This design was run with modified .lib files in place of the original ASAP7 PDK's. Gate delays, capacitances and power were changed (see the excerpt below), so these are not the results of the original ASAP7. The PDK's .lef, .gds and wire RC files are unchanged.

===== src/rtl/vga_pkg.sv =====
// vga_pkg: cell encoding, colour map, default 640x480 timing and control-word type for scan-out
package vga_pkg;
    typedef enum logic [1:0] {EMPTY, SAND, STONE, WATER} cell_t;
    typedef struct packed {
        logic hsync;
        logic vsync;
        logic active;
        logic vblank;
        logic frame_start;
    } ctl_t;
    localparam ctl_t CTL_RST = '{hsync: 1'b1, vsync: 1'b1, default: 1'b0};
    localparam logic [11:0] COL_EMPTY = 12'h000;
    localparam logic [11:0] COL_SAND  = 12'hDB5;
    localparam logic [11:0] COL_STONE = 12'h888;
    localparam logic [11:0] COL_WATER = 12'h33F;
    localparam int DEF_COLUMNS = 640;
    localparam int DEF_ROWS    = 480;
    localparam int DEF_H_FRONT = 16;
    localparam int DEF_H_SYNC  = 96;
    localparam int DEF_H_BACK  = 48;
    localparam int DEF_V_FRONT = 10;
    localparam int DEF_V_SYNC  = 2;
    localparam int DEF_V_BACK  = 33;
    localparam int DEF_CLK_DIV = 4;
    function automatic int h_total(input int cols, input int fp, input int sp, input int bp);
        return cols + fp + sp + bp;
    endfunction
    function automatic int v_total(input int rows, input int fp, input int sp, input int bp);
        return rows + fp + sp + bp;
    endfunction
    function automatic logic [11:0] cell_colour(input cell_t c);
        return c == SAND ? COL_SAND : c == STONE ? COL_STONE : c == WATER ? COL_WATER : COL_EMPTY;
    endfunction
endpackage


===== src/rtl/vga_timing.sv =====
// vga_timing: pixel divider, raster counters and raw sync/active/blanking/frame markers
module vga_timing
    import vga_pkg::*;
#(
    parameter int ACTIVE_COLUMNS = DEF_COLUMNS,
    parameter int ACTIVE_ROWS    = DEF_ROWS,
    parameter int H_FRONT        = DEF_H_FRONT,
    parameter int H_SYNC         = DEF_H_SYNC,
    parameter int H_BACK         = DEF_H_BACK,
    parameter int V_FRONT        = DEF_V_FRONT,
    parameter int V_SYNC         = DEF_V_SYNC,
    parameter int V_BACK         = DEF_V_BACK,
    parameter int CLK_DIV        = DEF_CLK_DIV
) (
    input  logic clk_i,
    input  logic reset_ni,
    output logic tick_o,
    output logic active_o,
    output logic hsync_o,
    output logic vsync_o,
    output logic vblank_o,
    output logic frame_start_o,
    output logic frame_end_o
);
    localparam int HT = h_total(ACTIVE_COLUMNS, H_FRONT, H_SYNC, H_BACK);
    localparam int VT = v_total(ACTIVE_ROWS, V_FRONT, V_SYNC, V_BACK);
    localparam int DW = CLK_DIV > 1 ? $clog2(CLK_DIV) : 1;
    localparam int HW = $clog2(HT);
    localparam int VW = $clog2(VT);

    logic [DW-1:0] div_q, div_d;
    logic [HW-1:0] h_q, h_d;
    logic [VW-1:0] v_q, v_d;
    logic h_end, v_end;

    always_comb begin
        tick_o        = div_q == DW'(CLK_DIV - 1);
        h_end         = h_q == HW'(HT - 1);
        v_end         = v_q == VW'(VT - 1);
        div_d         = tick_o ? '0 : div_q + 1'b1;
        h_d           = !tick_o ? h_q : h_end ? '0 : h_q + 1'b1;
        v_d           = !(tick_o && h_end) ? v_q : v_end ? '0 : v_q + 1'b1;
        active_o      = h_q < HW'(ACTIVE_COLUMNS) && v_q < VW'(ACTIVE_ROWS);
        hsync_o       = !(h_q >= HW'(ACTIVE_COLUMNS + H_FRONT) && h_q < HW'(ACTIVE_COLUMNS + H_FRONT + H_SYNC));
        vsync_o       = !(v_q >= VW'(ACTIVE_ROWS + V_FRONT) && v_q < VW'(ACTIVE_ROWS + V_FRONT + V_SYNC));
        vblank_o      = v_q >= VW'(ACTIVE_ROWS);
        frame_start_o = tick_o && h_q == '0 && v_q == '0;
        frame_end_o   = tick_o && h_end && v_end;
    end

    always_ff @(posedge clk_i) begin
        if (!reset_ni) begin
            div_q <= '0;
            h_q   <= '0;
            v_q   <= '0;
        end else begin
            div_q <= div_d;
            h_q   <= h_d;
            v_q   <= v_d;
        end
    end
endmodule


===== src/rtl/vram_scanout.sv =====
// vram_scanout: VGA raster scan of cell VRAM with latency-matched sync/status and colour map
module vram_scanout
    import vga_pkg::*;
#(
    parameter int ACTIVE_COLUMNS = DEF_COLUMNS,
    parameter int ACTIVE_ROWS    = DEF_ROWS,
    parameter int H_FRONT        = DEF_H_FRONT,
    parameter int H_SYNC         = DEF_H_SYNC,
    parameter int H_BACK         = DEF_H_BACK,
    parameter int V_FRONT        = DEF_V_FRONT,
    parameter int V_SYNC         = DEF_V_SYNC,
    parameter int V_BACK         = DEF_V_BACK,
    parameter int CLK_DIV        = DEF_CLK_DIV,
    parameter int RD_LATENCY     = 1,
    parameter int ADDR_WIDTH     = $clog2(ACTIVE_COLUMNS * ACTIVE_ROWS),
    parameter int DATA_WIDTH     = 2
) (
    input  logic                  clk_i,
    input  logic                  reset_ni,
    input  logic [DATA_WIDTH-1:0] vram_rd_data_i,
    output logic [ADDR_WIDTH-1:0] vram_rd_address_o,
    output logic                  hsync_o,
    output logic                  vsync_o,
    output logic [11:0]           rgb_o,
    output logic                  video_on_o,
    output logic                  vblank_o,
    output logic                  frame_start_o
);
    localparam int D = RD_LATENCY + 1;
    localparam logic [ADDR_WIDTH-1:0] LAST = ADDR_WIDTH'(ACTIVE_COLUMNS * ACTIVE_ROWS - 1);

    logic tick, act_raw, hs_raw, vs_raw, vb_raw, fs_raw, frame_end;
    logic [ADDR_WIDTH-1:0] addr_q, addr_d;
    logic [11:0] rgb_q, rgb_d;
    ctl_t ctl_q [D];
    ctl_t ctl_d [D];

    vga_timing #(
        .ACTIVE_COLUMNS(ACTIVE_COLUMNS), .ACTIVE_ROWS(ACTIVE_ROWS),
        .H_FRONT(H_FRONT), .H_SYNC(H_SYNC), .H_BACK(H_BACK),
        .V_FRONT(V_FRONT), .V_SYNC(V_SYNC), .V_BACK(V_BACK),
        .CLK_DIV(CLK_DIV)
    ) u_timing (
        .clk_i(clk_i), .reset_ni(reset_ni), .tick_o(tick), .active_o(act_raw),
        .hsync_o(hs_raw), .vsync_o(vs_raw), .vblank_o(vb_raw),
        .frame_start_o(fs_raw), .frame_end_o(frame_end)
    );

    // control bits stage RD_LATENCY gates the colour register, which adds the final clock
    always_comb begin
        addr_d   = frame_end ? '0 : !(tick && act_raw) ? addr_q : addr_q == LAST ? '0 : addr_q + 1'b1;
        ctl_d[0] = '{hsync: hs_raw, vsync: vs_raw, active: act_raw, vblank: vb_raw, frame_start: fs_raw};
        for (int i = 1; i < D; i++) ctl_d[i] = ctl_q[i-1];
        rgb_d    = ctl_q[D-2].active ? cell_colour(cell_t'(vram_rd_data_i[1:0])) : COL_EMPTY;
    end

    always_ff @(posedge clk_i) begin
        if (!reset_ni) begin
            addr_q <= '0;
            rgb_q  <= '0;
            for (int i = 0; i < D; i++) ctl_q[i] <= CTL_RST;
        end else begin
            addr_q <= addr_d;
            rgb_q  <= rgb_d;
            ctl_q  <= ctl_d;
        end
    end

    assign vram_rd_address_o = addr_q;
    assign rgb_o             = rgb_q;
    assign hsync_o           = ctl_q[D-1].hsync;
    assign vsync_o           = ctl_q[D-1].vsync;
    assign video_on_o        = ctl_q[D-1].active;
    assign vblank_o          = ctl_q[D-1].vblank;
    assign frame_start_o     = ctl_q[D-1].frame_start;
endmodule

===== config.mk =====
export PLATFORM = asap7
export DESIGN_NAME = vram_scanout
export DESIGN_NICKNAME = d
export VERILOG_FILES = /design/src/rtl/vga_pkg.sv /design/src/rtl/vga_timing.sv /design/src/rtl/vram_scanout.sv
export SDC_FILE = /design/constraint.sdc
export NUM_CORES = 1
export LEC_CHECK = 0
export ABC_AREA = 0
export BC_NLDM_LIB_FILES = /design/modified/asap7sc7p5t_AO_RVT_FF_nldm_211120.lib /design/modified/asap7sc7p5t_INVBUF_RVT_FF_nldm_220122.lib /design/modified/asap7sc7p5t_OA_RVT_FF_nldm_211120.lib /design/modified/asap7sc7p5t_SIMPLE_RVT_FF_nldm_211120.lib /design/modified/asap7sc7p5t_SEQ_RVT_FF_nldm_220123.lib
export BUFFER_PORTS_ARGS = -buffer_cell BUFx4_ASAP7_75t_R
export CAP_MARGIN = 0
export CELL_PAD_IN_SITES_DETAIL_PLACEMENT = 1
export CELL_PAD_IN_SITES_GLOBAL_PLACEMENT = 2
export CORE_UTILIZATION = 38
export CORNER = BC
export DETAILED_ROUTE_END_ITERATION = 7
export GPL_ROUTABILITY_DRIVEN = 1
export GPL_TIMING_DRIVEN = 0
export PLACE_DENSITY = 0.85
export SLEW_MARGIN = 20
export SYNTH_ARGS = -nofsm -noshare
export SYNTH_HDL_FRONTEND = slang
export SYNTH_SLANG_ARGS = --single-unit

===== constraint.sdc =====
# times in ps, capacitances in fF
create_clock -name clk_i -period 170 [get_ports clk_i]
set_clock_uncertainty 10 [all_clocks]
set_input_delay 17 -clock clk_i [delete_from_list [all_inputs] [get_ports clk_i]]
set_output_delay 17 -clock clk_i [all_outputs]
set_load 2 [all_outputs]

===== asap7_excerpts/config.mk =====
# From asap7/config.mk (excerpt)
# A value set with ?= is a default, which the design's own settings replace.
export DONT_USE_CELLS          = *x1p*_ASAP7* *xp*_ASAP7*
export DONT_USE_CELLS          += SDF* ICG*
export MIN_ROUTING_LAYER       ?= M2
export MIN_CLK_ROUTING_LAYER   ?= M4
export MAX_ROUTING_LAYER       ?= M7

===== asap7_excerpts/tech.lef =====
# From asap7/lef/asap7_tech_1x_201209.lef (excerpt)
LAYER M2
  TYPE ROUTING ;
  DIRECTION HORIZONTAL ;
  WIDTH 0.018 ;
  PITCH 0.045 0.036 ;
END M2
LAYER M3
  TYPE ROUTING ;
  DIRECTION VERTICAL ;
  PITCH 0.036 ;
  WIDTH 0.018 ;
END M3
LAYER M4
  TYPE ROUTING ;
  DIRECTION HORIZONTAL ;
  PITCH 0.048 ;
  WIDTH 0.024 ;
END M4
LAYER M5
  TYPE ROUTING ;
  DIRECTION VERTICAL ;
  PITCH 0.048 ;
  WIDTH 0.024 ;
END M5
LAYER M6
  TYPE ROUTING ;
  DIRECTION HORIZONTAL ;
  PITCH 0.064 ;
  WIDTH 0.032 ;
END M6
LAYER M7
  TYPE ROUTING ;
  DIRECTION VERTICAL ;
  PITCH 0.064 ;
  WIDTH 0.032 ;
  TYPE ROUTING ;
  DIRECTION VERTICAL ;
END M7
# From asap7/lef/asap7sc7p5t_28_R_1x_220121a.lef (excerpt)
SITE asap7sc7p5t
  CLASS CORE ;
  SIZE 0.054 BY 0.270 ;
END asap7sc7p5t

===== asap7_excerpts/setRC.tcl =====
# From asap7/setRC.tcl (excerpt)
# Resistance in kohm and capacitance in fF, per um of wire. Final timing uses extracted values instead.
set_layer_rc -layer M2 -resistance 4.62311E-02 -capacitance 1.84542E-01
set_layer_rc -layer M3 -resistance 3.63251E-02 -capacitance 1.53955E-01
set_layer_rc -layer M4 -resistance 2.03083E-02 -capacitance 1.89434E-01
set_layer_rc -layer M5 -resistance 1.93005E-02 -capacitance 1.71593E-01
set_layer_rc -layer M6 -resistance 1.18619E-02 -capacitance 1.76146E-01
set_layer_rc -layer M7 -resistance 1.25311E-02 -capacitance 1.47030E-01
set_wire_rc -signal -resistance 3.23151E-02 -capacitance 1.73323E-01
set_wire_rc -clock -resistance 5.13971E-02 -capacitance 1.44549E-01

===== asap7_excerpts/modified/cells.lib =====
/* modified .lib: these are not the original PDK's values */
/* Excerpt of the modified library that the flow read. Cells: for some kinds of gate, the type with
   the most total area after synthesis of the first run. It also covers part of the worst setup path
   after layout of the first run. Some of that path's arcs have their delay table, with only the
   index points near the path's slews and loads. The other tables are samples, cut to their first
   index points. All files have the units and conditions of the first. Everything else is left out.
   */
/* /design/modified/asap7sc7p5t_AO_RVT_FF_nldm_211120.lib (modified) */
library (asap7sc7p5t_AO_RVT_FF_nldm_211120) {
  delay_model : table_lookup;
  capacitive_load_unit (1,ff);
  leakage_power_unit : "1pW";
  time_unit : "1ps";
  voltage_unit : "1V";
  nom_voltage : 0.77;
  lu_table_template (delay_template_7x7_x1) {
    variable_1 : input_net_transition;
    variable_2 : total_output_net_capacitance;
  }
  cell (AO21x1_ASAP7_75t_R) {
    area : 0.08748;
    leakage_power () {
      value : 32.806;
    }
    pin (Y) {
      direction : output;
      function : "(A1 * A2) + (B)";
      timing () {
        related_pin : "A1";
        timing_sense : positive_unate;
        timing_type : combinational;
        cell_rise (delay_template_7x7_x1) {
          index_1 ("5, 10, 20");
          index_2 ("0.72, 1.44");
          values ( \
            "6.76803, 8.01658", \
            "7.24993, 8.50053", \
            "8.04782, 9.32129" \
          );
        }
      }
    }
    pin (A1) {
      direction : input;
      capacitance : 0.520807;
    }
    pin (A2) {
      direction : input;
      capacitance : 0.532705;
    }
    pin (B) {
      direction : input;
      capacitance : 0.532949;
    }
  }
}
/* /design/modified/asap7sc7p5t_INVBUF_RVT_FF_nldm_220122.lib (modified) */
library (asap7sc7p5t_INVBUF_RVT_FF_nldm_211120) {
  lu_table_template (delay_template_7x7_x1) {
    variable_1 : input_net_transition;
    variable_2 : total_output_net_capacitance;
  }
  cell (BUFx2_ASAP7_75t_R) {
    area : 0.0729;
    leakage_power () {
      value : 35.6612;
    }
    pin (Y) {
      direction : output;
      function : "A";
    }
    pin (A) {
      direction : input;
      capacitance : 0.525108;
    }
  }
  cell (BUFx6f_ASAP7_75t_R) {
    area : 0.1458;
    pin (Y) {
      direction : output;
      function : "A";
      timing () {
        related_pin : "A";
        timing_sense : positive_unate;
        timing_type : combinational;
        cell_fall (delay_template_7x7_x1) {
          index_1 ("5, 10, 20");
          index_2 ("5.76, 11.52");
          values ( \
            "9.70389, 11.7046", \
            "10.9384, 12.9539", \
            "13.2018, 15.1804" \
          );
        }
      }
    }
    pin (A) {
      direction : input;
      capacitance : 1.21318;
    }
  }
  cell (INVx1_ASAP7_75t_R) {
    area : 0.04374;
    leakage_power () {
      value : 23.1575;
    }
    pin (Y) {
      direction : output;
      function : "!A";
      timing () {
        related_pin : "A";
        timing_sense : negative_unate;
        timing_type : combinational;
        cell_rise (delay_template_7x7_x1) {
          index_1 ("5, 10, 20");
          index_2 ("0.72, 1.44, 2.88");
          values ( \
            "2.77995, 3.83699, 5.90684", \
            "3.57106, 4.7371, 6.79763", \
            "4.69062, 6.23948, 8.68012" \
          );
        }
      }
    }
    pin (A) {
      direction : input;
      capacitance : 0.635856;
    }
  }
}
/* /design/modified/asap7sc7p5t_OA_RVT_FF_nldm_211120.lib (modified) */
library (asap7sc7p5t_OA_RVT_FF_nldm_211120) {
  lu_table_template (delay_template_7x7_x1) {
    variable_1 : input_net_transition;
    variable_2 : total_output_net_capacitance;
  }
  cell (OAI21x1_ASAP7_75t_R) {
    area : 0.11664;
    leakage_power () {
      value : 65.9337;
    }
    pin (Y) {
      direction : output;
      function : "(!A1 * !A2) + (!B)";
      timing () {
        related_pin : "A1";
        timing_sense : negative_unate;
        timing_type : combinational;
        cell_rise (delay_template_7x7_x1) {
          index_1 ("5, 10");
          index_2 ("0.72, 1.44");
          values ( \
            "7.09041, 8.87224", \
            "8.49045, 10.2443" \
          );
        }
      }
    }
    pin (A1) {
      direction : input;
      capacitance : 1.27639;
    }
    pin (A2) {
      direction : input;
      capacitance : 1.11129;
    }
    pin (B) {
      direction : input;
      capacitance : 1.42026;
    }
  }
}
/* /design/modified/asap7sc7p5t_SIMPLE_RVT_FF_nldm_211120.lib (modified) */
library (asap7sc7p5t_SIMPLE_RVT_FF_nldm_250407) {
  lu_table_template (delay_template_7x7) {
    variable_1 : input_net_transition;
    variable_2 : total_output_net_capacitance;
  }
  power_lut_template (power_template_7x7) {
    variable_1 : input_transition_time;
    variable_2 : total_output_net_capacitance;
  }
  cell (AND2x2_ASAP7_75t_R) {
    area : 0.08748;
    pin (Y) {
      direction : output;
      function : "(A * B)";
      timing () {
        related_pin : "B";
        timing_sense : positive_unate;
        timing_type : combinational;
        cell_rise (delay_template_7x7) {
          index_1 ("5, 10");
          index_2 ("1.44, 2.88, 5.76");
          values ( \
            "7.8584, 9.21456, 11.5463", \
            "8.644, 9.99427, 12.3333" \
          );
        }
      }
    }
    pin (A) {
      direction : input;
      capacitance : 0.610769;
    }
    pin (B) {
      direction : input;
      capacitance : 0.623172;
    }
  }
  cell (AND3x1_ASAP7_75t_R) {
    area : 0.08748;
    cell_leakage_power : 24.5033;
    leakage_power () {
      value : 24.5033;
    }
    pin (Y) {
      direction : output;
      function : "(A * B * C)";
      internal_power () {
        related_pin : "C";
        rise_power (power_template_7x7) {
          index_1 ("5, 10");
          index_2 ("0.72, 1.44");
          values ( \
            "0.365746, 0.375679", \
            "0.354961, 0.364787" \
          );
        }
      }
    }
    pin (A) {
      direction : input;
      capacitance : 0.705588;
    }
    pin (B) {
      direction : input;
      capacitance : 0.661443;
    }
    pin (C) {
      direction : input;
      capacitance : 0.69705;
    }
  }
  cell (NAND2x1_ASAP7_75t_R) {
    area : 0.08748;
    cell_leakage_power : 32.13;
    leakage_power () {
      value : 32.13;
    }
    pin (Y) {
      direction : output;
      function : "(!A) + (!B)";
      timing () {
        related_pin : "A";
        timing_sense : negative_unate;
        timing_type : combinational;
        cell_rise (delay_template_7x7) {
          index_1 ("5, 10, 20");
          index_2 ("0.72, 1.44, 2.88");
          values ( \
            "7.057, 8.87905, 12.4209", \
            "8.54852, 10.3815, 13.9474", \
            "11.1878, 13.3687, 17.0752" \
          );
        }
      }
    }
    pin (A) {
      direction : input;
      capacitance : 0.938713;
    }
    pin (B) {
      direction : input;
      capacitance : 0.940078;
    }
  }
  cell (NOR2x1_ASAP7_75t_R) {
    area : 0.08748;
    cell_leakage_power : 18.3492;
    leakage_power () {
      value : 18.3492;
    }
    pin (Y) {
      direction : output;
      function : "(!A * !B)";
      timing () {
        related_pin : "A";
        timing_sense : negative_unate;
        timing_type : combinational;
        cell_rise (delay_template_7x7) {
          index_1 ("5, 10");
          index_2 ("0.72, 1.44, 2.88");
          values ( \
            "4.32459, 5.52863, 7.88357", \
            "5.10138, 6.34385, 8.71057" \
          );
        }
      }
    }
    pin (A) {
      direction : input;
      capacitance : 0.860658;
    }
    pin (B) {
      direction : input;
      capacitance : 0.87231;
    }
  }
  cell (OR4x1_ASAP7_75t_R) {
    area : 0.10206;
    cell_leakage_power : 30.7305;
    leakage_power () {
      value : 30.7305;
    }
    pin (Y) {
      direction : output;
      function : "(A) + (B) + (C) + (D)";
    }
    pin (A) {
      direction : input;
      capacitance : 0.584668;
    }
    pin (B) {
      direction : input;
      capacitance : 0.546144;
    }
    pin (C) {
      direction : input;
      capacitance : 0.544977;
    }
    pin (D) {
      direction : input;
      capacitance : 0.561094;
    }
  }
  cell (OR5x1_ASAP7_75t_R) {
    area : 0.11664;
    pin (Y) {
      direction : output;
      function : "(A) + (B) + (C) + (D) + (E)";
      timing () {
        related_pin : "E";
        timing_sense : positive_unate;
        timing_type : combinational;
        cell_fall (delay_template_7x7) {
          index_1 ("5, 10, 20, 40");
          index_2 ("0.72, 1.44, 2.88, 5.76");
          values ( \
            "22.0558, 24.2784, 27.8845, 33.8351", \
            "22.6407, 24.8578, 28.4715, 34.4177", \
            "23.6588, 25.8776, 29.4863, 35.4236", \
            "25.3232, 27.5524, 31.1648, 37.1242" \
          );
        }
      }
    }
    pin (A) {
      direction : input;
      capacitance : 0.504933;
    }
    pin (B) {
      direction : input;
      capacitance : 0.465005;
    }
    pin (C) {
      direction : input;
      capacitance : 0.463222;
    }
    pin (D) {
      direction : input;
      capacitance : 0.463583;
    }
    pin (E) {
      direction : input;
      capacitance : 0.499868;
    }
  }
  cell (TIELOx1_ASAP7_75t_R) {
    area : 0.04374;
    cell_leakage_power : 0.784841;
    leakage_power () {
      value : 0.784841;
    }
    pin (L) {
      direction : output;
      function : "0";
    }
  }
  cell (XNOR2x2_ASAP7_75t_R) {
    area : 0.16038;
    cell_leakage_power : 114.23;
    leakage_power () {
      value : 114.23;
    }
    pin (Y) {
      direction : output;
      function : "(A * B) + (!A * !B)";
      internal_power () {
        related_pin : "B";
        rise_power (power_template_7x7) {
          index_1 ("5, 10");
          index_2 ("1.44, 2.88, 5.76");
          values ( \
            "1.87064, 1.90016, 1.92521", \
            "1.85277, 1.88052, 1.90711" \
          );
        }
      }
    }
    pin (A) {
      direction : input;
      capacitance : 0.952371;
    }
    pin (B) {
      direction : input;
      capacitance : 0.892619;
    }
  }
  cell (XOR2x2_ASAP7_75t_R) {
    area : 0.16038;
    pin (Y) {
      direction : output;
      function : "(A * !B) + (!A * B)";
      timing () {
        related_pin : "B";
        timing_sense : non_unate;
        timing_type : combinational;
        cell_rise (delay_template_7x7) {
          index_1 ("10, 20");
          index_2 ("1.44, 2.88");
          values ( \
            "18.2823, 20.1728", \
            "20.4137, 22.3025" \
          );
        }
      }
    }
    pin (A) {
      direction : input;
      capacitance : 0.876327;
    }
    pin (B) {
      direction : input;
      capacitance : 0.951931;
    }
  }
}
/* /design/modified/asap7sc7p5t_SEQ_RVT_FF_nldm_220123.lib (modified) */
library (asap7sc7p5t_SEQ_RVT_FF_nldm_220123) {
  lu_table_template (delay_template_7x7) {
    variable_1 : input_net_transition;
    variable_2 : total_output_net_capacitance;
  }
  power_lut_template (passive_power_template_7x1) {
    variable_1 : input_transition_time;
  }
  cell (DFFHQNx1_ASAP7_75t_R) {
    area : 0.2916;
    leakage_power () {
      value : 60.2792;
    }
    pin (QN) {
      direction : output;
      function : "IQN";
      timing () {
        related_pin : "CLK";
        timing_sense : non_unate;
        timing_type : rising_edge;
        cell_fall (delay_template_7x7) {
          index_1 ("20, 40, 80");
          index_2 ("1.44, 2.88, 5.76, 11.52");
          values ( \
            "21.2175, 24.2766, 28.9734, 36.8138", \
            "23.2958, 26.3541, 31.0508, 38.8857", \
            "26.0379, 29.0946, 33.7955, 41.6218" \
          );
        }
      }
    }
    pin (CLK) {
      direction : input;
      capacitance : 0.438488;
      internal_power () {
        when : "(!D * !QN)";
        fall_power (passive_power_template_7x1) {
          index_1 ("5, 10, 20");
          values ( \
            "0.934321, 0.926779, 0.920067" \
          );
        }
      }
    }
    pin (D) {
      direction : input;
      capacitance : 0.521934;
    }
    ff (IQN,IQNN) {
      clocked_on : "CLK";
      next_state : "!D";
    }
  }
}

# results with the modified .lib
; Word-level counts from Yosys, hierarchy flattened
; Cells that the tools add are included.
[classes]
eq_ne = 7
shift = 0
multipliers = 0
n_addsub = 4
n_mux = 6
n_bitwise = 2
magnitude_cmp = 7
div = 0
n_reduce_logical = 17
[ops]
columns = op, count
row1 = two-way mux 10 bit, 3
row2 = two-way mux 12 bit, 2
row3 = adder 10 x 1 -> 10 bit (second input constant), 2
row4 = == test 10 bit (second input constant), 2
row5 = greater-or-equal comparator 10 x 9 -> 1 bit (second input constant), 2
row6 = logical NOT 10 bit, 2
row7 = < comparator 10 bit (second input constant), 2
row8 = < comparator 10 x 9 -> 1 bit (second input constant), 2
row9 = adder 19 x 1 -> 19 bit (second input constant), 1
row10 = == test 19 bit (second input constant), 1
row11 = two-way mux 19 bit, 1
row12 = greater-or-equal comparator 10 bit (second input constant), 1
row13 = logical AND 1 bit, 8
row14 = == test 2 bit (second input constant), 3
row15 = OR reduction 2 bit, 2
row16 = OR reduction 4 bit, 1
row17 = OR reduction 3 bit, 1
row18 = adder 2 x 1 -> 2 bit (second input constant), 1
row19 = == test 2 x 1 -> 1 bit (second input constant), 1
row20 = logical NOT 1 bit, 2
row21 = inverter 1 bit, 2
row22 = AND reduction 2 bit, 1
[word_totals]
regBits = 63
output_inout_bits = 36
in_bits = 4
ram_bits = 0
word_cells = 60
mem_count = 0
romBits = 0
latch_bits = 0

; Longest topological paths before layout
; Gate-level depths: netlist of the first run.
[logic_depth]
depth_word = 4
ltp_mapped = 7
mapped_depth_nobuf = 5

; By module
; A second synthesis of the first run with hierarchy kept.
[hier_totals]
hier_cells = 306
area_unflattened_um2 = 38.972
[by_module_without_submodules]
columns = mod, seq_area_each_um2, cells_per_inst, n_inst, area_each_um2
row1 = vram_scanout, 9.914, 163, 1, 20.587
row2 = vga_timing, 6.415, 143, 1, 18.385

; Least setup slack after synthesis of the first run
; No wires, ideal clock.
[synth_path]
path_type = register to register
start = reg u_timing.div_q[1]
end = reg u_timing.v_q[7]
slack_ps = 17.7
stages_incl_launch_ff = 7
n_path_buf = 1
required_time_ps = 152.2
setup_time_ps = 7.8
synth_period_minus_slack_ps = 152.3
t_arrival_ps = 134.5
cell_sequence = DFFHQNx1 > OR5x1 > OR3x2 > BUFx6f > OR5x1 > XOR2x2 > AND2x2
[synth_via]
elab_chain_len = 2
[synth_rtl]
columns = element, line
row1 = start: declaration, vga_timing.sv:31  ; logic [DW-1:0] div_q, div_d;
row2 = start signal: assignment, vga_timing.sv:57  ; div_q <= div_d;
row3 = == test 2 bit, vga_timing.sv:37  ; tick_o = div_q == DW'(CLK_DIV - 1);
row4 = logical AND 1 bit, vga_timing.sv:42  ; v_d = !(tick_o && h_end) ? v_q : v_end ? '0 : v_q + 1'b1;
row5 = end signal: assignment, vga_timing.sv:59  ; v_q <= v_d;
row6 = end: declaration, vga_timing.sv:33  ; logic [VW-1:0] v_q, v_d;
; No other way between the ends.
; A chain may end at the register's enable or synchronous reset.

; Worst setup path in the final report of the first run
; Ends and elaborated chain as after synthesis.

; The excerpt's cells in the synthesized netlist of the first run
[synth_cells_by_type]
columns = lib_cell, count, area_um2
row1 = DFFHQNx1, 56, 16.330
row2 = XNOR2x2, 14, 2.245
row3 = AND3x1, 23, 2.012
row4 = AND2x2, 22, 1.925
row5 = INVx1, 41, 1.793
row6 = OAI21x1, 11, 1.283
row7 = BUFx2, 16, 1.166
row8 = OR4x1, 11, 1.123
row9 = NAND2x1, 10, 0.875
row10 = NOR2x1, 10, 0.875
row11 = OR5x1, 7, 0.816
row12 = XOR2x2, 5, 0.802
row13 = AO21x1, 5, 0.437
row14 = BUFx6f, 1, 0.146
row15 = TIELOx1, 1, 0.044
row16 = types not in the excerpt (17), 52, 6.080
row17 = all cells, 285, 37.952

; Slew, load and delay along the final worst setup path of the first run
; With extracted wires. A load is pins plus wire; the timer also models wire resistance, so a delay can differ from the table's value at that load.
[layout_path_start]
path_type = register to register
launch_clk_at_ps = 29.5
[layout_path_arcs]
columns = lib_cell, arc, edges, wire_delay_in_ps, input_slew_ps, fanout, output_load_fF, arc_delay_ps
row1 = DFFHQNx1, CLK -> QN, rise -> fall, 0.0, 24.1, 5, 4.44, 27.1
row2 = OR5x1, E -> Y, fall -> fall, 0.4, 18.0, 5, 4.42, 32.2
row3 = OR3x2, C -> Y, fall -> fall, 0.4, 22.4, 3, 3.11, 21.3
row4 = BUFx6f, A -> Y, fall -> fall, 0.3, 10.5, 10, 9.22, 11.7
row5 = OR5x1, E -> Y, fall -> fall, 1.3, 9.8, 2, 1.75, 25.6
row6 = XOR2x2, B -> Y, fall -> rise, 0.1, 12.1, 1, 0.69, 17.7
row7 = AND2x2, B -> Y, rise -> rise, 0.1, 4.8, 1, 0.55, 7.0
[layout_capture]
t_arrival_ps = 174.7
required_time_ps = 187.1
slack_ps = 12.5

# results with the modified .lib
==> results of run 1 <==
==> tightest hold or removal path, delay by kind of cell <==
family | cells | cell delay, ps
AND/OR/NAND/NOR | 1 | 6
buffers and inverters | 3 | 31
==> where the power goes <==
part           switching, uW  internal, uW  leakage [uW]
Sequential              5.04           639       0.00361
Combinational           24.9          34.2       0.00953
Clock                    146          56.0      0.000193
==> sequential cells by signal (all words and copies together) (netlist names), 2 cells and up <==
name,count
ctl_d,5
rgb_o,5
u_timing.div_q,2
u_timing.h_q,10
u_timing.v_q,10
vram_rd_address_o,19
==> kinds of logic after synthesis <==
logic type | count (synthesis)
compound gates | 27
xor+xnor | 19
buf+inv | 59
flops | 56
other cells | 1
simple gates | 123
==> routing by layer <==
metal  routed length, um  share of wire  vias to the layer above  track usage
M7                     0              0                        -            0
M6                     0              0                        0            0
M3                   350           0.50                       83        0.125
M5                    23          0.033                        0       0.0222
M1                     -              -                     1051            -
M2                   288           0.41                     1365        0.136
M4                    32          0.046                       28       0.0133
==> cell type report <==
cell class	count	area (um^2)	area share
multi-input cells	169	18.4	0.409
repair buffers	44	4.29	0.0954
plain buffers	18	1.40	0.0312
tie cells	1	0.0437	0.000974
inverters	41	1.79	0.0399
well taps	72	2.10	0.0467
flip-flops and latches	56	16.3	0.364
clock buffers	5	0.365	0.00811
clock inverters	3	0.219	0.00487
==> final timing paths <==
path,slack (ps),cells after the start,endpoint
setup / recovery,12,6,u_timing.v_q[7]$_SDFFE_PN0P_
hold / removal,6,4,rgb_o[3]$_SDFF_PP0_
hold reg to reg,6,1,vblank_o$_SDFF_PN0_
setup reg to reg,12,6,u_timing.v_q[7]$_SDFFE_PN0P_
==> through the flow <==
stage | cell area [um^2] | hold WS, ps | instances | setup WS (ps) | total power [uW]
finish | 44.9 | 5.51 | 409 | 12.5 | 905
global route | 44.9 | 4.58 | 409 | 9.26 | 926
CTS | 44.9 | 4.36 | 409 | 13.2 | 910
detailed placement | 43.8 | 6.71 | 394 | 11.4 | 726
global placement | 43.8 | 6.54 | 394 | 12.1 | 725
floorplan | 38.0 | 6.37 | 285 | 17.7 | 708
==> cells in the mapped netlist, types with 8 or more instances <==
master	instances
AND2x2	22
AND3x1	23
AND4x1	11
BUFx2	16
DFFHQNx1	56
INVx1	41
NAND2x1	10
NOR2x1	10
OAI21x1	11
OR3x1	8
OR4x1	11
XNOR2x2	14
==> summary.md, run 1 <==
| Metric | Value |
|---|---|
| Req. time, crit path | `187 ps` |
| Synth cell types | `32` |
| Starting Density | `0.393` |
| Cells after Synth | `285` |
| Status | `finished, final reports clean` |
| Resize count post-CTS | `0` |
| Final Setup Violations | `0` |
| Largest net degree at the start of global routing | `18` |
| Tcrit/Tclk final | `0.927` |
| Postcts setup bufs | `0` |
| N_diodes | `0` |
| Synth area leaders | `DFFHQNx1, XNOR2x2, AND3x1, AND2x2, INVx1` |
| Seq cells post-synth | `56` |
| Post-synthesis xor/xnor area fraction | `0.0803` |
| Critical-path top delay cell | `OR5x1` |
| Post-route ant nets | `0` |
| Via density | `6.18` |
| Clock Tree Root | `BUFx2` |
| Skew-Pair Late Insertion Delay | `31 ps` |
| Max Cap Viol | `0` |
| Share of post-route cells with drive strength above 1 | `0.380` |
| Unrepaired setup endpoints after global routing | `no` |
| Clock-pin slew on the worst setup and hold paths | `25 ps` |
| Via count | `2,527` |
| Detailed Place HPWL | `520 um` |
| Max Slew Vio Count | `0` |
| Warnings, synthesis | `1` |
| Leak pwr | `0.0133 uW` |
| Setup crit start kind | `register` |
| Drt wl/cell | `1.70 um` |
| Crit Path Max Fanout | `10` |
| PwrDens | `20,100 nW/um^2` |
| Reg2reg start | `u_timing.div_q[1]$_SDFF_PP0_` |
| Number of remaining DRC errors | `0` |
| Die Ht | `12.0 um` |
| Maximum vdd drop | `5480 uV` |
| Number of DRC markers in iteration 0 | `50` |
| CTS Buf Count | `5` |
| Vias in the first global route | `2,526` |
| Core Area | `96.6 um^2` |
| CP startpoint | `u_timing.div_q[1]$_SDFF_PP0_` |
| Compound-Gate Fraction of Synth Area | `0.0849` |
| Synth Net Count | `289` |
| Register area share after synthesis | `0.430` |
| Commonest non-fill, non-tap cell in the layout | `DFFHQNx1` |
| CP cell instances | `OR5x1, OR3x2, BUFx6f, OR5x1, XOR2x2, AND2x2` |
| Crit path buf inv count | `1` |
| Layout Utilization | `0.465` |
| Htree depth | `2` |
| Clock Sinks | `56` |
| Min-delay worst type | `in -> reg` |
| Port bufs | `37` |
| Largest stage delay, worst path | `32 ps` |
| Die area | `144 um^2` |
| Grt total ovfl | `0` |
| DR pass1 iterations | `3` |
| Critical path class | `reg -> reg` |
| Post-layout nets | `340` |
| Fmax achieved | `6350 MHz` |
| Die width | `12.0 um` |
| Final GP Congestion | `0.529` |
| Top Ports | `40` |
| First-pass GRT wire length | `1180 um` |
| CTS max path bufs | `2` |
| Post-synthesis adder-cell area fraction | `0` |
| Post-Syn Area | `38.0 um^2` |
| Max transition margin | `0.886` |
| Largest family of logic cells by synthesized area | `simple AND/OR/NAND/NOR gates` |
| TritonCTS clock tree | `built` |
| Worst slew pin tran | `36.3 ps` |
| Top-area cell type share of the netlist area | `0.430` |
| Simple-gate area share of the yosys netlist | `0.319` |
| Worst Path Arrival | `175 ps` |
| Commonest cells after routing, fill and taps aside | `DFFHQNx1, INVx1, BUFx4, BUFx2, AND3x1` |
| Tmin final | `158 ps` |
| Crit-path most repeated cell | `OR5x1` |
| Filler cells | `644` |
| Area growth, synth to finish | `18.4%` |
| Site row count | `36` |
| Largest delay share family, worst path | `simple AND/OR/NAND/NOR gates` |
| Endpoints failing hold | `0` |
| Total GRT Usage | `0.0611` |
| Min-delay src | `vram_rd_data_i[1]` |
| CTS Hold Buffers Added | `7` |
| Routed WL | `694 um` |
| Cell taking the most area after synthesis | `DFFHQNx1` |
| Crit path capture type | `register` |
| Setup_tns | `0 ps` |
| Synth Area per Inst | `0.133 um^2` |
| Primary FF master, synth | `DFFHQNx1` |
| Async set-reset flop share out of synthesis | `0` |
Power figures use the tool's default switching activity.
==> run 2, diff against run 1 <==
clock period = 160 ps   (was 170 ps; I/O delays follow)
# results with the modified .lib
==> summary.md, run 2 (synthesis gave the netlist of run 1 again) <==
| Metric | Value |
|---|---|
| Core Area | `96.6 um^2 (unchanged)` |
| Max transition margin | `0.886 (unchanged)` |
| Drt wl/cell | `1.70 um (unchanged)` |
| Skew-Pair Late Insertion Delay | `31 ps (about the same)` |
| Placed cells | `394 (unchanged)` |
| Via density | `6.20 (+0.28%)` |
| Hold path depth | `4 (unchanged)` |
| Tmin final | `156 ps (-1.49 ps)` |
| Worst slew pin tran | `36.3 ps (unchanged)` |
| N_diodes | `0 (unchanged)` |
| Htree depth | `2 (unchanged)` |
| M4 Usage GRT | `0.0133 (unchanged)` |
| PwrDens | `21,400 nW/um^2 (+6.3%)` |
| Reg2reg start | `u_timing.h_q[0]$_SDFFE_PN0P_` |
| Crit Path Max Fanout | `10 (unchanged)` |
| Min-delay src | `reset_ni` |
| Crit path capture type | `register` |
| TritonCTS clock tree | `built` |
| Setup crit start kind | `register` |
| Commonest cells after routing, fill and taps aside | `DFFHQNx1, INVx1, BUFx4, BUFx2, AND3x1` |
| Final GP Congestion | `0.529 (unchanged)` |
| CTS Buf Count | `5 (unchanged)` |
| Routed WL | `694 um (unchanged)` |
| Fmax achieved | `6410 MHz (+0.96%)` |
| M3 WL | `348 um (-0.57%)` |
| Via count | `2,534 (+0.28%)` |
| Site row count | `36 (unchanged)` |
| Die width | `12.0 um (unchanged)` |
| Min-delay worst type | `in -> reg` |
| Req. time, crit path | `177 ps (-10 ps)` |
| Maximum vdd drop | `5820 uV (+6.2%)` |
| RR Endpoint | `u_timing.v_q[7]$_SDFFE_PN0P_` |
| Area growth, synth to finish | `18.4% (about the same)` |
| Clock Tree Root | `BUFx2` |
| Worst reg2reg setup slack | `4 ps (-9 ps)` |
| CTS max path bufs | `2 (unchanged)` |
| Sequential standard cell area | `16.3 um^2 (about the same)` |
| Max Cap Viol | `0 (unchanged)` |
| Tcrit/Tclk final | `0.975 (+0.0486)` |
| Largest stage delay, worst path | `32 ps (about the same)` |
| Area occupied by multi-input gates | `18.4 um^2 (unchanged)` |
| Top Ports | `40 (unchanged)` |
| Worst Path Arrival | `173 ps (about the same)` |
| Max Slew Vio Count | `0 (unchanged)` |
| Grt total ovfl | `0 (unchanged)` |
| Min-Delay Endpoint | `ctl_d[1]$_SDFF_PN0_` |
| Clock-pin slew on the worst setup and hold paths | `24 ps (about the same)` |
| Grt peak-use layer | `M2` |
| Post-route ant nets | `0 (unchanged)` |
| Filler cells | `645 (+0.16%)` |
| Worst slack at placement | `1.41 ps (-10.0 ps)` |
| Leak pwr | `0.0134 uW (+0.12%)` |
| Port bufs | `37 (unchanged)` |
| M3 usage | `0.125 (unchanged)` |
| Critical-path top delay cell | `OR5x1` |
| Endpoints failing hold | `0 (unchanged)` |
| Share of post-route cells with drive strength above 1 | `0.383 (+0.00297)` |
| Total GRT Usage | `0.0611 (unchanged)` |
| GR Util M2 | `0.136 (unchanged)` |
| First-pass GRT wire length | `1180 um (unchanged)` |
| Detailed Place HPWL | `520 um (unchanged)` |
| CP cell instances | `OR5x1, OR3x2, BUFx6f, OR5x1, XOR2x2, AND2x2` |
| Crit-path most repeated cell | `OR5x1` |
| Final Setup Violations | `0 (unchanged)` |
| Non-Filler Instances | `409 (unchanged)` |
| DR pass1 iterations | `2 (-1)` |
| Reg2reg path depth | `6 (unchanged)` |
| Critical path class | `reg -> reg` |
| Vias in the first global route | `2,526 (unchanged)` |
| M4 wire len | `31 um (-3.1%)` |
| Setup_tns | `0 ps (unchanged)` |
| Status | `finished, final reports clean` |
| Clock Sinks | `56 (unchanged)` |
| Unrepaired setup endpoints after global routing | `no` |
| Largest net degree at the start of global routing | `18 (unchanged)` |
| Die Ht | `12.0 um (unchanged)` |
| Layout Utilization | `0.465 (about the same)` |
| Post-layout nets | `340 (unchanged)` |
| Die area | `144 um^2 (unchanged)` |
| Largest register FFs | `19 (unchanged)` |
| Number of remaining DRC errors | `0 (unchanged)` |
| Number of DRC markers in iteration 0 | `52 (+4.0%)` |
| Setup ws final | `3.96 ps (-8.51 ps)` |
| Commonest non-fill, non-tap cell in the layout | `DFFHQNx1` |
| Starting Density | `0.393 (unchanged)` |
| Wl on M2 | `291 um (+1.0%)` |
==> run 2: per-stage QoR <==
step | hold slack [ps] | total power (uW) | cell area (um^2)
global placement | 6.54 | 771 | 43.8
floorplan | 5.84 | 753 | 38.0
global route | 3.58 | 984 | 44.9
CTS | 3.36 | 966 | 44.9
detailed placement | 6.71 | 771 | 43.8
finish | 4.28 | 962 | 44.9
==> run 2: worst max-delay path by stage <==
stage | start | endpoint | slack [ps] | depth (start not counted)
after global placement | u_timing.div_q[1]$_SDFF_PP0_ | u_timing.v_q[7]$_SDFFE_PN0P_ | 2 | 6
final | u_timing.h_q[0]$_SDFFE_PN0P_ | u_timing.v_q[7]$_SDFFE_PN0P_ | 4 | 6
after CTS | u_timing.div_q[1]$_SDFF_PP0_ | u_timing.v_q[7]$_SDFFE_PN0P_ | 3 | 6
after global routing | u_timing.h_q[5]$_SDFFE_PN0P_ | u_timing.v_q[2]$_SDFFE_PN0P_ | 0.2 | 7
after detailed placement | u_timing.div_q[1]$_SDFF_PP0_ | u_timing.v_q[7]$_SDFFE_PN0P_ | 1 | 6
after floorplan | u_timing.div_q[1]$_SDFF_PP0_ | u_timing.v_q[7]$_SDFFE_PN0P_ | 8 | 6
==> run 2: cell type report <==
cell class / count / share of cell area
Multi-Input combinational cell: 169 / 0.409
Sequential cell: 56 / 0.364
Timing Repair Buffer: 44 / 0.0954
Tap cell: 72 / 0.0467
Inverter: 41 / 0.0399
Buffer: 18 / 0.0311
Clock buffer: 5 / 0.00811
Clock inverter: 3 / 0.00487
Tie cell: 1 / 0.000973
==> run 2: worst max-delay path, delay by kind of cell (launching register included) <==
family / cells / cell delay, ps
buf+inv: 1 / 12
simple gates: 4 / 86
flops: 1 / 26
xor+xnor: 1 / 18
==> run 2: layer usage <==
layer,vias up,part of all wire
M1,1051,-
M2,1378,0.42
M3,77,0.50
M4,28,0.045
M5,0,0.033
M6,0,0
M7,-,0
==> run 2: repair_timing <==
| action | CTS | global route |
|---|---|---|
| endpoints found under the setup margin | 0 | 1 |
| hold buffers | 7 | 0 |
| hold endpoints to repair | 14 | 0 |
| resized for setup | 0 | 1 |
| setup buffers | 0 | 0 |
==> run 2: where the power goes <==
| group | internal [uW] | switching, uW |
|---|---|---|
| Combinational | 36.3 | 26.4 |
| Sequential | 680 | 5.34 |
| Clock | 59.4 | 155 |
| Total | 775 | 187 |
==> run 3, diff against run 2 <==
==> constraint.sdc (replaced) <==
# times in ps, capacitances in fF
create_clock -name clk_i -period 160 [get_ports clk_i]
set_clock_uncertainty 10 [all_clocks]
set_input_delay 40 -clock clk_i [delete_from_list [all_inputs] [get_ports clk_i]]
set_output_delay 40 -clock clk_i [all_outputs]
set_load 2 [all_outputs]
# results with the modified .lib
==> summary.md, run 3 (synthesis gave the netlist of run 1 again) <==
| Metric | Value |
|---|---|
| Post-layout nets | `333 (-2.1%)` |
| Skew-Pair Late Insertion Delay | `31 ps (about the same)` |
| M3 usage | `0.121 (-0.00458)` |
| GR Util M2 | `0.135 (-0.000992)` |
| Via count | `2,522 (-0.47%)` |
| PwrDens | `21,600 nW/um^2 (+0.67%)` |
| First-pass GRT wire length | `1150 um (-2.1%)` |
| Max Cap Viol | `0 (unchanged)` |
| Placed cells | `394 (unchanged)` |
| Post-route ant nets | `0 (unchanged)` |
| Grt total ovfl | `0 (unchanged)` |
| Crit path capture type | `register` |
| Design area | `44.4 um^2 (-1.1%)` |
| M4 Usage GRT | `0.0125 (-0.000815)` |
| Fmax achieved | `6420 MHz (+0.25%)` |
| CTS Buf Count | `5 (unchanged)` |
| Detailed Place HPWL | `520 um (unchanged)` |
| Core Area | `96.6 um^2 (unchanged)` |
| TritonCTS clock tree | `built` |
| Req. time, crit path | `177 ps (about the same)` |
| Grt peak-use layer | `M2` |
| Setup ws final | `4.35 ps (+0.391 ps)` |
| Largest register FFs | `19 (unchanged)` |
| Tmin final | `156 ps (-0.391 ps)` |
| Die Ht | `12.0 um (unchanged)` |
| Endpoints failing hold | `0 (unchanged)` |
| Unrepaired setup endpoints after global routing | `no` |
| Setup_tns | `0 ps (unchanged)` |
| Clock-pin slew on the worst setup and hold paths | `24 ps (about the same)` |
| DR pass1 iterations | `3 (+1)` |
| Number of remaining DRC errors | `0 (unchanged)` |
| Worst hold slack | `6.45 ps (+2.17 ps)` |
| Area growth, synth to finish | `17.1%` |
| Worst slew pin tran | `36.7 ps (+0.353 ps)` |
| Drt wl/cell | `1.69 um (-0.60%)` |
| Worst slack at placement | `1.41 ps (unchanged)` |
| Die area | `144 um^2 (unchanged)` |
| Via density | `6.27 (+1.3%)` |
| Tcrit/Tclk final | `0.973 (-0.00244)` |
| Crit Path Max Fanout | `10 (unchanged)` |
| Leak pwr | `0.0132 uW (-0.97%)` |
| Non-Filler Instances | `402 (-1.7%)` |
| Die width | `12.0 um (unchanged)` |
| Maximum vdd drop | `5810 uV (-0.15%)` |
| Starting Density | `0.393 (unchanged)` |
| Largest net degree at the start of global routing | `18 (unchanged)` |
| Final GP Congestion | `0.529 (unchanged)` |
| Clock Sinks | `56 (unchanged)` |
| CTS Hold Buffers Added | `0 (-7)` |
| Port bufs | `37 (unchanged)` |
| Setup crit start kind | `register` |
| CTS max path bufs | `2 (unchanged)` |
| Commonest cells after routing, fill and taps aside | `DFFHQNx1, INVx1, BUFx4, AND3x1, AND2x2` |
| Share of post-route cells with drive strength above 1 | `0.370 (-0.0131)` |
| Vias in the first global route | `2,498 (-1.1%)` |
| Final Setup Violations | `0 (unchanged)` |
| Number of DRC markers in iteration 0 | `39 (-25%)` |
| Area after DPL | `43.8 um^2 (unchanged)` |
| Max transition margin | `0.885 (-0.00110)` |
| Worst Path Arrival | `173 ps (about the same)` |
| Critical path class | `reg -> reg` |
| N_diodes | `0 (unchanged)` |
| Postcts setup bufs | `0 (unchanged)` |
| Clock Tree Root | `BUFx2` |
| Min-delay worst type | `reg -> reg` |
| Total GRT Usage | `0.0598 (-0.00129)` |
| Top Ports | `40 (unchanged)` |
| Max Slew Vio Count | `0 (unchanged)` |
| Status | `finished, final reports clean` |
| Site row count | `36 (unchanged)` |
| Routed WL | `678 um (-2.3%)` |
| Htree depth | `2 (unchanged)` |
| Commonest non-fill, non-tap cell in the layout | `DFFHQNx1` |
[run 3: cell type report]
type | count | area [um^2]
fillers | 641 | 52.2
multi-input cells | 169 | 18.4
flip-flops and latches | 56 | 16.3
repair buffers | 37 | 3.78
well taps | 72 | 2.10
inverters | 41 | 1.79
plain buffers | 18 | 1.40
clock buffers | 5 | 0.365
clock inverters | 3 | 0.219
tie cells | 1 | 0.0437
[run 3: worst paths after layout]
path | slack (ps) | from | end | cells past startpoint
hold reg to reg | 6 | ctl_d[1]$_SDFF_PN0_ | vblank_o$_SDFF_PN0_ | 1
setup / recovery | 4 | u_timing.h_q[0]$_SDFFE_PN0P_ | u_timing.v_q[7]$_SDFFE_PN0P_ | 6
hold / removal | 6 | ctl_d[1]$_SDFF_PN0_ | vblank_o$_SDFF_PN0_ | 1
setup reg to reg | 4 | u_timing.h_q[0]$_SDFFE_PN0P_ | u_timing.v_q[7]$_SDFFE_PN0P_ | 6
[run 3: report_power, final]
| group | internal (uW) | switching [uW] |
|---|---|---|
| Clock | 59.4 | 155 |
| Combinational | 33.2 | 25.3 |
| Sequential | 680 | 5.34 |
| Total | 772 | 185 |
[run 3: per-layer routing]
layer,up-vias,routed length [um]
M1,1037,-
M2,1362,282
M3,95,338
M4,28,31
M5,0,25
M6,0,0
M7,-,0
[run 3: what timing repair did]
item / CTS / global route
setup endpoints to repair: 0 / 1
gates resized for setup: 0 / 1
hold endpoints to repair: 0 / 0
[run 3: stage by stage]
| stage | power, uW | utilization |
|---|---|---|
| floorplan | 753 | - |
| global placement | 771 | 0.454 |
| detailed placement | 771 | 0.454 |
| CTS | 962 | 0.460 |
| global route | 980 | 0.460 |
| finish | 957 | 0.460 |
[run 3: critical path, cell delays in order (launching register included)]
cell and delay [ps]:
DFFHQNx1 26, OR5x1 32, OR3x2 21, BUFx6f 12
OR5x1 25, XOR2x2 18, AND2x2 7
